--- src/rtl/dct_pkg.sv ---
// Shared definitions for the distributed-arithmetic 8-point DCT.
// Holds the coefficient table, widths, FSM states and a mask helper.
package dct_pkg;

  localparam int COEF_W = 16;
  localparam int ROM_W  = 18;
  localparam int N      = 8;

  typedef enum logic [1:0] {IDLE, BFLY, ACC, OUT} state_t;

  // round(0.5*c_k*cos((2j+1)k*pi/16)*2^14); only j=0..3 is needed after the butterfly
  localparam logic signed [COEF_W-1:0] DCT_C [8][4] = '{
    '{ 16'sd5793,  16'sd5793,  16'sd5793,  16'sd5793},
    '{ 16'sd8035,  16'sd6811,  16'sd4551,  16'sd1598},
    '{ 16'sd7568,  16'sd3135, -16'sd3135, -16'sd7568},
    '{ 16'sd6811, -16'sd1598, -16'sd8035, -16'sd4551},
    '{ 16'sd5793, -16'sd5793, -16'sd5793,  16'sd5793},
    '{ 16'sd4551, -16'sd8035,  16'sd1598,  16'sd6811},
    '{ 16'sd3135, -16'sd7568,  16'sd7568, -16'sd3135},
    '{ 16'sd1598, -16'sd4551,  16'sd6811, -16'sd8035}
  };

  function automatic logic [2:0] lowest_set(input logic [N-1:0] m);
    lowest_set = 3'd0;
    for (int i = N - 1; i >= 0; i--) begin
      if (m[i]) lowest_set = 3'(i);
    end
  endfunction

endpackage

--- src/rtl/dct_da_rom.sv ---
// Combinational DA lookup: ROM[k][a] = sum of DCT_C[k][j] over set bits j of a.
// Zero latency; no flow control.
module dct_da_rom
  import dct_pkg::*;
(
  input  logic [2:0]              k,
  input  logic [3:0]              a,
  output logic signed [ROM_W-1:0] rom_dat
);

  logic signed [COEF_W-1:0] c;

  always_comb begin
    rom_dat = '0;
    c       = '0;
    for (int j = 0; j < 4; j++) begin
      c = DCT_C[k][j];
      if (a[j]) rom_dat = rom_dat + {{(ROM_W - COEF_W){c[COEF_W-1]}}, c};
    end
  end

endmodule

--- src/rtl/dct8_da_engine.sv ---
// Bit-serial DA 8-point DCT: one block per handshake, one coefficient Zk per beat for each mask bit.
// First beat IN_W+3 cycles after accept, IN_W+2 per further beat; out beat held while !out_ready.
module dct8_da_engine
  import dct_pkg::*;
#(
  parameter int IN_W  = 8,
  parameter int OUT_W = 19,
  parameter int SHIFT = 14
) (
  input  logic              clk,
  input  logic              rst_n,
  input  logic              in_valid,
  output logic              in_ready,
  input  logic [N*IN_W-1:0] in_data,
  input  logic [N-1:0]      in_mask,
  output logic              out_valid,
  input  logic              out_ready,
  output logic [OUT_W-1:0]  out_data,
  output logic [2:0]        out_idx,
  output logic              out_last,
  output logic              busy
);

  localparam int VW    = IN_W + 1;
  localparam int ACC_W = IN_W + 19;
  localparam int BW    = $clog2(IN_W + 1);
  localparam logic signed [ACC_W-1:0] SAT_MAX = ACC_W'((64'sd1 <<< (OUT_W - 1)) - 64'sd1);
  localparam logic signed [ACC_W-1:0] SAT_MIN = ~SAT_MAX;

  typedef struct packed {
    logic [3:0][VW-1:0] s;
    logic [3:0][VW-1:0] d;
  } bfly_t;

  state_t                  state_q, state_d;
  logic [N*IN_W-1:0]       x_q, x_d;
  logic [N-1:0]            mask_q, mask_d;
  bfly_t                   bf_q, bf_d;
  logic [2:0]              k_q, k_d;
  logic [BW-1:0]           b_q, b_d;
  logic signed [ACC_W-1:0] acc_q, acc_d;
  logic                    out_valid_q, out_valid_d;
  logic [OUT_W-1:0]        out_data_q, out_data_d;
  logic [2:0]              out_idx_q, out_idx_d;
  logic                    out_last_q, out_last_d;

  bfly_t                   bf_calc;
  logic [IN_W-1:0]         x_lo, x_hi;
  logic [3:0][VW-1:0]      v;
  logic [3:0]              rom_a;
  logic signed [ROM_W-1:0] rom_dat;
  logic signed [ACC_W-1:0] rom_ext, acc_step, acc_shr;
  logic [OUT_W-1:0]        sat_dat;
  logic [2:0]              k_next;
  logic [N-1:0]            mask_clr;

  dct_da_rom u_rom (
    .k       (k_q),
    .a       (rom_a),
    .rom_dat (rom_dat)
  );

  always_comb begin
    bf_calc = '0;
    x_lo    = '0;
    x_hi    = '0;
    for (int n = 0; n < 4; n++) begin
      x_lo = x_q[n*IN_W +: IN_W];
      x_hi = x_q[(N-1-n)*IN_W +: IN_W];
      bf_calc.s[n] = {x_lo[IN_W-1], x_lo} + {x_hi[IN_W-1], x_hi};
      bf_calc.d[n] = {x_lo[IN_W-1], x_lo} - {x_hi[IN_W-1], x_hi};
    end
  end

  // Even coefficients use the sums, odd ones the differences; b walks from the sign plane down.
  always_comb begin
    v     = k_q[0] ? bf_q.d : bf_q.s;
    rom_a = '0;
    for (int j = 0; j < 4; j++) rom_a[j] = v[j][b_q];
    rom_ext  = {{(ACC_W - ROM_W){rom_dat[ROM_W-1]}}, rom_dat};
    acc_step = (b_q == BW'(IN_W)) ? (acc_q <<< 1) - rom_ext : (acc_q <<< 1) + rom_ext;
    acc_shr  = acc_step >>> SHIFT;
    if (acc_shr > SAT_MAX)      sat_dat = SAT_MAX[OUT_W-1:0];
    else if (acc_shr < SAT_MIN) sat_dat = SAT_MIN[OUT_W-1:0];
    else                        sat_dat = acc_shr[OUT_W-1:0];
  end

  assign k_next   = lowest_set(mask_q);
  assign mask_clr = mask_q & ~(N'(1) << k_next);

  always_comb begin
    state_d     = state_q;
    x_d         = x_q;
    mask_d      = mask_q;
    bf_d        = bf_q;
    k_d         = k_q;
    b_d         = b_q;
    acc_d       = acc_q;
    out_valid_d = out_valid_q;
    out_data_d  = out_data_q;
    out_idx_d   = out_idx_q;
    out_last_d  = out_last_q;
    case (state_q)
      IDLE: begin
        if (in_valid) begin
          x_d    = in_data;
          mask_d = in_mask;
          if (in_mask != '0) state_d = BFLY;
        end
      end
      BFLY: begin
        bf_d    = bf_calc;
        k_d     = k_next;
        mask_d  = mask_clr;
        acc_d   = '0;
        b_d     = BW'(IN_W);
        state_d = ACC;
      end
      ACC: begin
        acc_d = acc_step;
        if (b_q == '0) begin
          out_valid_d = 1'b1;
          out_data_d  = sat_dat;
          out_idx_d   = k_q;
          out_last_d  = (mask_q == '0);
          state_d     = OUT;
        end else begin
          b_d = b_q - BW'(1);
        end
      end
      OUT: begin
        if (out_ready) begin
          out_valid_d = 1'b0;
          if (mask_q != '0) begin
            k_d     = k_next;
            mask_d  = mask_clr;
            acc_d   = '0;
            b_d     = BW'(IN_W);
            state_d = ACC;
          end else begin
            state_d = IDLE;
          end
        end
      end
      default: state_d = IDLE;
    endcase
  end

  always_ff @(posedge clk or negedge rst_n) begin
    if (!rst_n) begin
      state_q     <= IDLE;
      x_q         <= '0;
      mask_q      <= '0;
      bf_q        <= '0;
      k_q         <= '0;
      b_q         <= '0;
      acc_q       <= '0;
      out_valid_q <= 1'b0;
      out_data_q  <= '0;
      out_idx_q   <= '0;
      out_last_q  <= 1'b0;
    end else begin
      state_q     <= state_d;
      x_q         <= x_d;
      mask_q      <= mask_d;
      bf_q        <= bf_d;
      k_q         <= k_d;
      b_q         <= b_d;
      acc_q       <= acc_d;
      out_valid_q <= out_valid_d;
      out_data_q  <= out_data_d;
      out_idx_q   <= out_idx_d;
      out_last_q  <= out_last_d;
    end
  end

  assign in_ready  = (state_q == IDLE);
  assign busy      = (state_q != IDLE);
  assign out_valid = out_valid_q;
  assign out_data  = out_data_q;
  assign out_idx   = out_idx_q;
  assign out_last  = out_last_q;

endmodule

--- config.mk ---
export PLATFORM = asap7
export DESIGN_NAME = dct8_da_engine
export DESIGN_NICKNAME = d
export VERILOG_FILES = /design/src/rtl/dct_pkg.sv /design/src/rtl/dct_da_rom.sv /design/src/rtl/dct8_da_engine.sv
export SDC_FILE = /design/constraint.sdc
export NUM_CORES = 1
export LEC_CHECK = 0
export ABC_AREA = 1
export BUFFER_PORTS_ARGS = -buffer_cell BUFx2_ASAP7_75t_R
export CAP_MARGIN = 20
export CORE_MARGIN = 1.2
export CORE_UTILIZATION = 35
export CORNER = WC
export CTS_CLUSTER_SIZE = 10
export DETAILED_ROUTE_END_ITERATION = 16
export PLACE_DENSITY = 0.54
export SLEW_MARGIN = 10
export SYNTH_ARGS = -nofsm -noshare
export SYNTH_HDL_FRONTEND = slang
export SYNTH_SLANG_ARGS = --single-unit
--- constraint.sdc ---
# times in ps, capacitances in fF
create_clock -name clk -period 1450 [get_ports clk]
set_input_delay 145 -clock clk [delete_from_list [all_inputs] [get_ports clk]]
set_output_delay 145 -clock clk [all_outputs]
set_load 0.5 [all_outputs]
* Yosys cells after proc, flatten, opt, wreduce, memory -nomap -nowiden
Memories as Yosys holds them, arrays and structs flattened.
Index checks and enable logic that the tools add are counted.
** Word-level totals
- Memory bits (read-only) :: 512
- Bits of input ports :: 76
- Bits in registers :: 203
- Memories :: 1
** Memories
- (name not given) :: depth 8, width 64, read ports 1, clocked after Yosys merged registers in 0, write ports 0, line dct_da_rom.sv:17 : c = DCT_C[k][j];
** Operators by class
- Multiplexer cells :: 49
- Reductions and logical operators :: 18
- Equality and inequality tests :: 10
- Shift-type cells :: 1
- Bitwise logic cells :: 3
- $lt $le $gt $ge :: 4
- $add $sub $neg :: 14
** Operators with widths (count)
- 64-bit 2-to-1 mux :: 2
- 26-bit one-hot mux with 3 select lines :: 1
- 18-bit 2-to-1 mux :: 4
- 18-bit adder :: 3
- 26-bit 2-to-1 mux :: 2
- 19-bit 2-to-1 mux :: 2
- 8-bit by 8-bit adder with 9-bit output :: 4
- 36-bit 2-to-1 mux :: 1
- 8-bit by 8-bit subtractor with 9-bit output :: 4
- 3-bit 2-to-1 mux :: 10
- 27-bit by 18-bit adder with 27-bit output :: 1
- 27-bit 2-to-1 mux :: 1
- 27-bit by 18-bit subtractor with 27-bit output :: 1
- 8-bit 2-to-1 mux :: 3
- 8-bit one-hot mux with 3 select lines :: 1
- 13-bit by 19-bit > comparator with 1-bit output (second input constant) :: 1
- 13-bit by 19-bit < comparator with 1-bit output (second input constant) :: 1
- 1-bit binary-select mux with 4-bit select :: 4
- 8-bit nonzero test :: 2
- 4-bit 2-to-1 mux :: 3
- 4-bit one-hot mux with 3 select lines :: 1
- 4-bit AND reduction :: 3
- 2-bit 2-to-1 mux :: 5
- 2-bit inequality test (second input constant) :: 5
- other kinds (22) :: 34

* Longest topological paths before layout
Gate-level depths: netlist of run 1.
- Depth in word-level cells :: 16
- Depth in mapped cells :: 43
- Depth with buffers taken out :: 41

* Cells and area by module
A second synthesis of run 1 with hierarchy kept.
** Unflattened totals
- Cell total of the unflattened synthesis :: 2300
- Area, all modules :: 277.035 µm²
** By module, submodules not included
- dct8_da_engine :: instances 1, area each 221.252 µm², cells an instance 1742
- dct_da_rom :: instances 1, area each 55.783 µm², cells an instance 558

* Worst setup path before layout of run 1
OpenSTA, ideal clock, no wires.
- Path type :: reg2reg
- Start point :: register b_q[0]
- End point :: register acc_q[17]
- Buffers on the path :: 3
- Stages on the path, launching flop included :: 42
- Library setup time :: 39.2 ps
- Path slack :: -139.5 ps
- Required time :: 1410.8 ps
- Period minus slack after synthesis :: 1589.5 ps
- Data arrival time :: 1550.3 ps
- Cell sequence :: DFFASRHQNx1 BUFx12f NAND2x2 NOR2x2 AND2x4 AND2x2 INVx2 OAI21x1 BUFx4f NAND2x1 AND2x2 INVx1 AND3x1 OA21x2 BUFx2 FAx1 INVx1 FAx1 [... 6 more ...] INVx1 FAx1 FAx1 INVx1 FAx1 INVx1 FAx1 INVx1 FAx1 INVx1 AOI21x1 OAI21x1 AOI21x1 INVx1 AO21x1 NAND2x1 XOR2x2 OAI21x1
** Between the ends
- Longest elaborated chain between the ends :: 12
- Elaborated cells between the ends (all ways) :: 20
- Those cells by class :: add/sub: 5; eq/ne: 1; mux: 14
** Ends and longest elaborated chain
- start: declaration :: line dct8_da_engine.sv:40 : logic [BW-1:0] b_q, b_d;
- start signal: assignment :: line dct8_da_engine.sv:156 : b_q <= '0;
- start signal: assignment :: line dct8_da_engine.sv:168 : b_q <= b_d;
- 1-bit binary-select mux with 4-bit select :: line dct8_da_engine.sv:79 : for (int j = 0; j < 4; j++) rom_a[j] = v[j][b_q];
- 1-bit 2-to-1 mux (not written as such) :: line dct8_da_engine.sv:79
- 18-bit 2-to-1 mux :: line dct_da_rom.sv:18 : if (a[j]) rom_dat = rom_dat + {{(ROM_W - COEF_W){c[COEF_W-1]}}, c};
- 18-bit adder :: line dct_da_rom.sv:18
- 18-bit 2-to-1 mux :: line dct_da_rom.sv:18
- 18-bit adder :: line dct_da_rom.sv:18
- 18-bit 2-to-1 mux :: line dct_da_rom.sv:18
- 18-bit adder :: line dct_da_rom.sv:18
- 18-bit 2-to-1 mux :: line dct_da_rom.sv:18
- 27-bit by 18-bit adder with 27-bit output / 27-bit by 18-bit subtractor with 27-bit output (equally long branches) :: line dct8_da_engine.sv:81 : acc_step = (b_q == BW'(IN_W)) ? (acc_q <<< 1) - rom_ext : (acc_q <<< 1) + rom_ext;
- 27-bit 2-to-1 mux (*) :: line dct8_da_engine.sv:81
- 26-bit one-hot mux with 3 select lines (*) :: line dct8_da_engine.sv:103 : case (state_q)
- end signal: assignment :: line dct8_da_engine.sv:157 : acc_q <= '0;
- end signal: assignment :: line dct8_da_engine.sv:169 : acc_q <= acc_d;
- end: declaration :: line dct8_da_engine.sv:41 : logic signed [ACC_W-1:0] acc_q, acc_d;
Mark *: on every way between the ends. The rest lies on a longest branch, timed or not. The select of a mux whose other input is x is not followed.
A chain may end at the register's enable or synchronous reset.

* Worst setup path in the final report of run 1
- Start point :: register k_q[0]
- End point :: register out_data_q[3], in the netlist out_data[3]
** Between the ends
- Longest elaborated chain between the ends :: 16
- Elaborated cells between the ends (all ways) :: 27
- Those cells by class :: add/sub: 5; order compare: 2; mux: 18; bitwise: 1; memory: 1
** Ends and longest elaborated chain
- start: declaration :: line dct8_da_engine.sv:39 : logic [2:0] k_q, k_d;
- start signal: assignment :: line dct8_da_engine.sv:167 : k_q <= k_d;
- 3-bit NOT with 4-bit output (not written as such) :: line dct_da_rom.sv:17
- memory 8 x 64 bit
- 64-bit 2-to-1 mux (not written as such) (2 in series) :: line dct_da_rom.sv:17
- 18-bit 2-to-1 mux :: line dct_da_rom.sv:18
- 18-bit adder :: line dct_da_rom.sv:18
- 18-bit 2-to-1 mux :: line dct_da_rom.sv:18
- 18-bit adder :: line dct_da_rom.sv:18
- 18-bit 2-to-1 mux :: line dct_da_rom.sv:18
- 18-bit adder :: line dct_da_rom.sv:18
- 18-bit 2-to-1 mux (*) :: line dct_da_rom.sv:18
- 27-bit by 18-bit adder with 27-bit output / 27-bit by 18-bit subtractor with 27-bit output (equally long branches) :: line dct8_da_engine.sv:81
- 27-bit 2-to-1 mux (*) :: line dct8_da_engine.sv:81
- 13-bit by 19-bit < comparator with 1-bit output :: line dct8_da_engine.sv:84 : else if (acc_shr < SAT_MIN) sat_dat = SAT_MIN[OUT_W-1:0];
- 19-bit 2-to-1 mux :: line dct8_da_engine.sv:84
- 19-bit 2-to-1 mux (*) :: line dct8_da_engine.sv:83 : if (acc_shr > SAT_MAX) sat_dat = SAT_MAX[OUT_W-1:0];
- end signal: assignment :: line dct8_da_engine.sv:171 : out_data_q <= out_data_d;
- end: declaration :: line dct8_da_engine.sv:43 : logic [OUT_W-1:0] out_data_q, out_data_d;
Marks and branches as above.

==> flow_summary.yaml, run 1 <==
outcome:
  outcome: "finished with violations"
  violations: "negative setup slack"
die:
  ios: 102
  start_util: 0.354
  fp.dieArea_sq_um: 912
  rows: 102
  die_x_um: 30.2
  die_h_um: 30.2
  core_sq_um: 763
global_route:
  grt_usage: 0.0844
  grt_pass1_wl_um: 9830
  gr-total-overflow: 0
  grt_max_degree: 79
  grt_pass1_vias: 18900
clocking:
  cts_tree: "built"
  cts_buffers: 17
  cts.reportedPaths.clkPinSlew_ps: 23
  cts-htree-levels: 4
  cts_hold_buf: 0
  clock-sinks: 193
  clk_latency_ps: 127
  clock-root-buffer: "BUFx8"
  clk_path_buf_depth: 2
hold_path:
  hold_class: "in2async"
yosys:
  avgSynthCellArea_sq_um: 0.119
  netlist_area_sq_um: 270
  synthCells: 2271
  synth_largest_area_cell: "DFFASRHQNx1"
  synthDominantCellAreaShare: 0.271
  synth_area_leaders: "DFFASRHQNx1, OAI21x1, NOR2x1, NAND2x1, AOI21x1"
  ys_seq_area_frac: 0.271
  yosys.cell_types.count: 42
  synth_warnings: 1
  ys_ff_latch: 193
critical_path:
  critPathMaxStageDelay_ps: 95
  crit_type: "reg2reg"
  path_max_fanout: 5
  end_kind: "register"
  worst_path_most_repeated_cell: "INVx1"
  worst-r2r-setup-slack_ps: -4
  ff2ff_path_depth: 39
  arrival_ps: 1531
  slowest_stage: "DFFASRHQNx1"
  start_kind: "register"
  critPathRequiredTime_ps: 1528
sta:
  maxSlewViolCount: 0
  fmax_ghz: 0.688
  setup_viol: 3
  finalCritPeriodShare: 1.00
  finClkSkew_ps: 16.2
  rsz0062_at_grt: "yes"
  finalCriticalPeriod_ps: 1454
  finalHoldViolations: 0
  fin_ws_ps: -3.96
  setup_tns_ps: -6.31
  worstMarginPinSlew_ps: 266
  relSlewSlack: 0.168
routing:
  post_drt_wl_per_cell_um: 2.11
  wl_m2_um: 2480
  drcViolationCount: 0
  routed_wl_um: 6180
  ant_nets: 0
  dr.first_iter.drc_count: 399
  wl_m4_um: 426
  dr_wl_m3_um: 3160
  detail_route.first_pass.iterations: 4
  via_count: 20000
  vias_per_cell: 6.85
final_layout:
  num_antenna_cells: 0
  nets: 2798
  layout_common_cells: "INVx1, NOR2x1, NAND2x1"
  final_util: 0.402
  final_common_cell: "INVx1"
  fillCellCount: 4018
  areaGrowthSynthToFinish_pct: 13.5
  stdcell_count: 2923
  drive_gt1_frac: 0.207
place:
  hpwl_um: 4990
  gp_congestion: 0.579
  pre_cts_ws_ps: -44.4
  io_buffers: 101
  place_inst: 2871
flow_run:
  maxCapViolations: 0
## synthesized netlist by cell type (all sizes together)
library cell and count:
AND2 68, AND3 43, AND5 1, AO21 204, AO22 3, AO221 2, AO32 17, AOI21 186
AOI211 5, AOI22 1, BUF 110, DFFASRHQN 193, FA 68, INV 378, MAJ 6, NAND2 266
NAND3 44, NOR2 290, NOR3 15, OA21 60, OA211 4, OAI21 228, OAI22 5, OR2 9
OR3 12, OR4 1, OR5 2, TIEHI 1, XNOR2 8, XOR2 41
## cell type report
cell class | instances | area (sq um) | share of cell area
clock buffer | 21 | 5.96 | 0.0194
clock inverter | 11 | 1.78 | 0.00579
inverter | 378 | 16.9 | 0.0549
multi-input combinational | 1589 | 171 | 0.558
sequential | 193 | 73.2 | 0.238
tap | 256 | 7.46 | 0.0243
tie | 193 | 8.44 | 0.0275
timing repair buffer | 282 | 22.0 | 0.0715
## routing by layer
| metal | track usage | part of all wire |
|---|---|---|
| M2 | 0.197 | 0.40 |
| M3 | 0.177 | 0.51 |
| M4 | 0.0200 | 0.069 |
| M5 | 0.0151 | 0.017 |
| M6 | 0 | 0 |
| M7 | 0 | 0 |
## flip-flops by register name (all words and copies together) (netlist names)
name	cells
out_valid	1
acc_q	26
b_q	4
k_q	3
x_q	64
bf_q	68
out_last	1
state_q	2
out_idx	3
out_data	13
mask_q	8
## final timing paths
kind	startpoint	end
max	k_q[0]$_DFFE_PN0P_	out_data[3]$_DFFE_PN0P_
min	rst_n	out_data[4]$_DFFE_PN0P_
max reg2reg	k_q[0]$_DFFE_PN0P_	out_data[3]$_DFFE_PN0P_
min reg2reg	bf_q[65]$_DFFE_PN0P_	bf_q[65]$_DFFE_PN0P_
max in group asynchronous	rst_n	bf_q[15]$_DFFE_PN0P_
min in group clk	in_data[13]	x_q[13]$_DFFE_PN0P_
## critical path, delay by kind of cell (launching register included)
family / cells / cell delay, ps
AO/OA/AOI/OAI: 11 / 310
XOR/XNOR: 2 / 99
adder cells (fa/ha/maj): 8 / 401
buffers and inverters: 12 / 344
flip-flops: 1 / 95
AND/OR/NAND/NOR: 6 / 153
## kinds of logic (layout without fill, tap and decap cells)
logic type	after synthesis	in the layout	synth area share
compound gates	715	715	0.285
simple gates	751	751	0.264
flops	193	193	0.271
buf+inv	488	692	0.0961
xor+xnor	49	49	0.0291
fa+ha+maj	74	74	0.0542
other cells	1	193	0.000162
## through the flow
stage | cell area, sq um | hold WS, ps
after floorplan | 279 | 79.3
after global routing | 307 | 28.5
final | 307 | 37.6
after global placement | 298 | 83.2
after CTS | 307 | 31.8
after detailed placement | 298 | 83.7
## what timing repair did
action,4_1_cts,5_1_grt
setup buffers,15,4
cloned,1,0
setup endpoints to repair,29,31
gates resized for setup,6,4
pin swaps,14,23
Power of run 1 is not shown: default switching activity piles up to over one toggle a cycle in this logic, so the estimate is an artifact.
==> inputs of run 2 (changes only) <==
CORE_ASPECT_RATIO = 1.25   (was unset)
==> run 2 against run 1 <==
  * The run now ends clean
  * Routed wire length about the same
  * Cell count is 0.65% higher
  * Critical path depth down 3
  * Highest routed layer unchanged
==> flow_summary.yaml, run 2 (synthesis results as in run 1) <==
outcome:
  outcome: "finished clean"
final_layout:
  drive_gt1_frac: 0.220
  areaGrowthSynthToFinish_pct: 14.6
  layout_common_cells: "INVx1, BUFx2, NOR2x1"
  largest_reg_flops: 68
  top_register: "bf_q"
  regArea_sq_um: 73.2
  final_common_cell: "INVx1"
  largestRegisters: "bf_q: 68 flops, x_q: 64 flops, acc_q: 26 flops"
  num_antenna_cells: 0
  nets: 2845
  multiInputGateArea_sq_um: 171
  fillCellCount: 3926
global_route:
  grt_max_degree: 78
  grt_pass1_wl_um: 9840
  grt_usage: 0.0836
  grt_pass1_vias: 19000
  gr-total-overflow: 0
routing:
  vias_per_cell: 6.71
  via_count: 19800
  drcViolationCount: 0
  dr.first_iter.drc_count: 338
  post_drt_wl_per_cell_um: 2.10
  routed_wl_um: 6180
  detail_route.first_pass.iterations: 4
  ant_nets: 0
clocking:
  cts_buffers: 17
  cts_tree: "built"
  clk_latency_ps: 125
  clock-sinks: 193
  cts.reportedPaths.clkPinSlew_ps: 25
  clock-root-buffer: "BUFx8"
  cts-htree-levels: 4
  clk_path_buf_depth: 2
critical_path:
  path_buf_inv: 9
  arrival_ps: 1521
  crit_family: "adder cells"
  end_kind: "register"
  start_kind: "register"
  critPathMaxStageDelay_ps: 123
  worst-r2r-setup-slack_ps: 14
  crit_type: "reg2reg"
  path_max_fanout: 6
  critPathRequiredTime_ps: 1535
  slowest_stage: "DFFASRHQNx1"
place:
  gp_congestion: 0.592
  pre_cts_ws_ps: -44.4
  io_buffers: 101
  hpwl_um: 5050
flow_run:
  maxCapViolations: 0
sta:
  setup_viol: 0
  fin_hold_ws_ps: 33.3
  finalCriticalPeriod_ps: 1436
  finClkSkew_ps: 11.4
  rsz0062_at_grt: "yes"
  relSlewSlack: 0.222
  finalCritPeriodShare: 0.990
  fin_ws_ps: 14.1
  fmax_ghz: 0.696
  finalHoldViolations: 0
  maxSlewViolCount: 0
  worstMarginPinSlew_ps: 249
die:
  core_sq_um: 763
  start_util: 0.354
  rows: 114
  ios: 102
  die_x_um: 27.3
  fp.dieArea_sq_um: 913
  die_h_um: 33.5
hold_path:
  hold_class: "in2async"
-- run 2: cell count changes in the layout (fill, tap and decap cells not counted), sizes merged --
cell and change:
BUF +47
-- run 2: repair_timing --
item | 4_1_cts | 5_1_grt
setup endpoints to repair | 27 | 30
resized for setup | 5 | 10
hold buffers | 0 | 0
endpoints found under the hold margin | 0 | 0
setup buffers | 7 | 7
pin swaps | 10 | 14
cloned | 2 | 0
-- run 2: cell type report --
type / instances / area share
well taps: 228 / 0.0215
multi-input cells: 1589 / 0.553
repair buffers: 329 / 0.0822
clock buffers: 21 / 0.0192
tie cells: 193 / 0.0272
flip-flops and latches: 193 / 0.236
clock inverters: 11 / 0.00635
inverters: 378 / 0.0547
-- run 2: stage by stage --
step / cell area [sq um] / setup TNS, ps / cells / utilization
floorplan: 279 / -1726 / 2463 / -
global placement: 300 / -70.1 / 2895 / 0.394
detailed placement: 300 / -485 / 2895 / 0.394
CTS: 309 / 0 / 2936 / 0.405
global route: 310 / -1103 / 2942 / 0.406
finish: 310 / 0 / 2942 / 0.406
-- run 2: metal layers --
| layer | routed length [um] | GRT usage | up-vias |
|---|---|---|---|
| M4 | 358 | 0.0171 | 95 |
| M2 | 2350 | 0.183 | 11200 |
| M5 | 110 | 0.0153 | 0 |
| M6 | 0 | 0 | 0 |
| M7 | 0 | 0 | - |
| M1 | - | - | 7768 |
| M3 | 3360 | 0.187 | 716 |
-- run 2: path summary, 6_finish.rpt --
path / start / to / cells after the start
setup / recovery: b_q[1]$_DFFE_PN0P_ / acc_q[17]$_DFFE_PN0P_ / 36
hold / removal: rst_n / bf_q[36]$_DFFE_PN0P_ / 1
setup reg to reg: b_q[1]$_DFFE_PN0P_ / acc_q[17]$_DFFE_PN0P_ / 36
hold reg to reg: bf_q[65]$_DFFE_PN0P_ / bf_q[65]$_DFFE_PN0P_ / 1
max in group asynchronous: rst_n / acc_q[14]$_DFFE_PN0P_ / 3
min in group clk: in_data[59] / x_q[59]$_DFFE_PN0P_ / 2
-- run 2: worst register-to-register path, delay by kind of cell (launching register included) --
kind            cells  stage delay, ps
xor+xnor            1              47
simple gates        5             156
fa+ha+maj           8             406
compound gates     13             386
flops               1             123
buf+inv             9             280
Power of run 2 is left out for the same reason.
==> inputs of run 3 (changes only) <==
--- a/config.mk
+++ b/config.mk
@@ -7,3 +7,2 @@
 export LEC_CHECK = 0
-export ABC_AREA = 1
 export BUFFER_PORTS_ARGS = -buffer_cell BUFx2_ASAP7_75t_R
@@ -16,3 +15,3 @@
 export DETAILED_ROUTE_END_ITERATION = 16
-export PLACE_DENSITY = 0.54
+export PLACE_DENSITY = 0.55
 export SLEW_MARGIN = 10
--- a/constraint.sdc
+++ b/constraint.sdc
@@ -4,2 +4,2 @@
 set_output_delay 145 -clock clk [all_outputs]
-set_load 0.5 [all_outputs]
+set_load 10 [all_outputs]
==> run 3 against run 2 <==
  * The run now ends with negative setup slack unresolved
  * Hold slack got worse by 12 ps
  * Die area fell by 6.8%
  * Fmax fell by 8.9%
  * Sequential cell count did not move
  * Cell count fell by 11%
  * Synthesized area fell by 7.4%
  * Critical path depth fell by 4
  * Non-clock buffer count rose by 54
  * Utilization rose by 0.52 points
  * Sequential share of layout area rose by 1.5 points
  * Largest cell class unchanged
==> flow_summary.yaml, run 3 <==
sta:
  finalHoldViolations: 0
  finalCriticalPeriod_ps: 1576
  relSlewSlack: 0.196
  fin_ws_ps: -126
  fmax_ghz: 0.634
  finClkSkew_ps: 17.5
  maxSlewViolCount: 0
  worstMarginPinSlew_ps: 257
  setup_viol: 30
  finalCritPeriodShare: 1.09
  rsz0062_at_grt: "yes"
critical_path:
  rr_endpoint: "acc_q[22]$_DFFE_PN0P_"
  critPathRequiredTime_ps: 1537
  worst-r2r-setup-slack_ps: -126
  crit_type: "reg2reg"
  setup.worst_path.start: "k_q[0]$_DFFE_PN0P_"
  end_kind: "register"
  arrival_ps: 1663
  slowest_stage: "DFFASRHQNx1"
  endpoint: "acc_q[22]$_DFFE_PN0P_"
  critPathMaxStageDelay_ps: 104
  path_max_fanout: 5
  worst_path_most_repeated_cell: "FAx1"
  ff2ff_path_depth: 32
  r2r-start: "k_q[0]$_DFFE_PN0P_"
  start_kind: "register"
outcome:
  outcome: "finished with violations"
  violations: "negative setup slack"
final_layout:
  top_register: "bf_q"
  fillCellCount: 3607
  largestRegisters: "bf_q: 68 flops, x_q: 64 flops, acc_q: 26 flops"
  largest_reg_flops: 68
  drive_gt1_frac: 0.340
  final_common_cell: "BUFx2"
  areaGrowthSynthToFinish_pct: 16.5
  nets: 2516
  layout_common_cells: "BUFx2, AO21x1, DFFASRHQNx1, TIEHIx1, INVx1"
  final_util: 0.411
  num_antenna_cells: 0
yosys:
  synthTopCellsByCount: "AO21x1, DFFASRHQNx1, INVx1"
  synth_largest_area_cell: "DFFASRHQNx1"
  ys.flop_type: "DFFASRHQNx1"
  synth_warnings: 1
  yosys.cell_types.count: 48
  synthDominantCellAreaShare: 0.292
  synthCells: 1940
  ys_seq_area_frac: 0.292
  ys_ff_latch: 193
  netlist_area_sq_um: 250
  yosysMostFrequentCell: "AO21x1"
  avgSynthCellArea_sq_um: 0.129
  synthArstFlopShare: 1.00
  synth_area_leaders: "DFFASRHQNx1, AO21x1, FAx1, NAND2x1, NOR2x1"
global_route:
  m4_usage: 0.0171
  grt_max_degree: 72
  gr-total-overflow: 0
  grt_pass1_vias: 18300
  use_m2: 0.184
  grt_pass1_wl_um: 9680
  use_m3: 0.201
  grt-busiest-layer: "M3"
  grt_usage: 0.0873
routing:
  dr.first_iter.drc_count: 564
  routed_wl_um: 6120
  drcViolationCount: 0
  via_count: 19400
  detail_route.first_pass.iterations: 4
  ant_nets: 0
  post_drt_wl_per_cell_um: 2.35
  vias_per_cell: 7.43
clocking:
  clk_latency_ps: 130
  cts_tree: "built"
  clk_path_buf_depth: 2
  clock-sinks: 193
  cts.reportedPaths.clkPinSlew_ps: 25
  cts_buffers: 17
  cts_hold_buf: 0
  cts-htree-levels: 4
  clock-root-buffer: "BUFx8"
die:
  die_x_um: 26.3
  start_util: 0.353
  rows: 110
  ios: 102
  fp.dieArea_sq_um: 850
  die_h_um: 32.3
  core_sq_um: 709
place:
  hpwl_um: 4690
  pre_cts_ws_ps: -143
  io_buffers: 101
  gp_congestion: 0.589
flow_run:
  maxCapViolations: 0
hold_path:
  hold_class: "in2async"
[run 3: cell types whose count changed after synthesis, sizes merged, moves of 43 or more]
cell and delta:
INV -190, OAI21 -189, NOR2 -166, NAND2 -130, AOI21 -120, XNOR2 +56, OA211 +55, BUF +52
OR3 +44, AND3 +43
[run 3: worst max-delay path: cells and delay by family, from the launching register on]
| family | cells | cell delay (ps) |
|---|---|---|
| AOI/OAI and AO/OA | 13 | 529 |
| adders and majority gates | 8 | 488 |
| xor gates and xnor gates | 1 | 36 |
| buffers and inverters | 4 | 141 |
| and+or+nand+nor | 6 | 236 |
| DFF | 1 | 104 |
[run 3: repair_timing]
action	CTS	global route
setup buffers	11	7
gates cloned	1	0
resized for setup	10	3
setup endpoints to repair	30	31
pin swaps	31	12
[run 3: stage by stage]
step | instances | setup TNS (ps) | hold slack, ps | instance area [sq um]
2_1_floorplan | 2132 | -7332 | 78.8 | 260
3_3_place_gp | 2555 | -2399 | 83.0 | 281
3_5_place_dp | 2555 | -3069 | 82.8 | 281
4_1_cts | 2598 | -3201 | 33.6 | 291
5_1_grt | 2605 | -4801 | 22.6 | 292
6_report | 2605 | -2890 | 21.5 | 292
[run 3: cells by family after synthesis]
family                     count (synthesis)  synth area share
AOI/OAI and AO/OA                        607             0.279
xor gates and xnor gates                  74            0.0478
adders and majority gates                 92            0.0680
buffers and inverters                    350            0.0839
DFF                                      193             0.292
other                                      1          0.000175
and+or+nand+nor                          623             0.229
[run 3: per-layer routing]
| layer | up-vias | wire [um] |
|---|---|---|
| M7 | - | 0 |
| M6 | 0 | 0 |
| M5 | 0 | 127 |
| M4 | 96 | 385 |
| M3 | 864 | 3410 |
| M2 | 11100 | 2200 |
| M1 | 7301 | - |
[run 3: how the worst min path moves through the flow]
| stage | from | end | slack (ps) |
|---|---|---|---|
| final | rst_n | acc_q[17]$_DFFE_PN0P_ | 22 |
| after global routing | rst_n | out_data[10]$_DFFE_PN0P_ | 23 |
| after CTS | rst_n | acc_q[20]$_DFFE_PN0P_ | 34 |
| after detailed placement | bf_q[64]$_DFFE_PN0P_ | bf_q[64]$_DFFE_PN0P_ | 83 |
| after global placement | bf_q[19]$_DFFE_PN0P_ | bf_q[19]$_DFFE_PN0P_ | 83 |
| after floorplan | bf_q[7]$_DFFE_PN0P_ | bf_q[7]$_DFFE_PN0P_ | 79 |
[run 3: area by class of cell]
cell class,instances,area (sq um),share of cell area
multi-input cells,1396,157,0.537
flip-flops and latches,193,73.2,0.251
repair buffers,383,29.8,0.102
tie cells,193,8.44,0.0289
inverters,188,8.33,0.0285
well taps,220,6.42,0.0220
clock buffers,19,5.66,0.0194
clock inverters,13,3.21,0.0110
Power of run 3 is left out for the same reason.
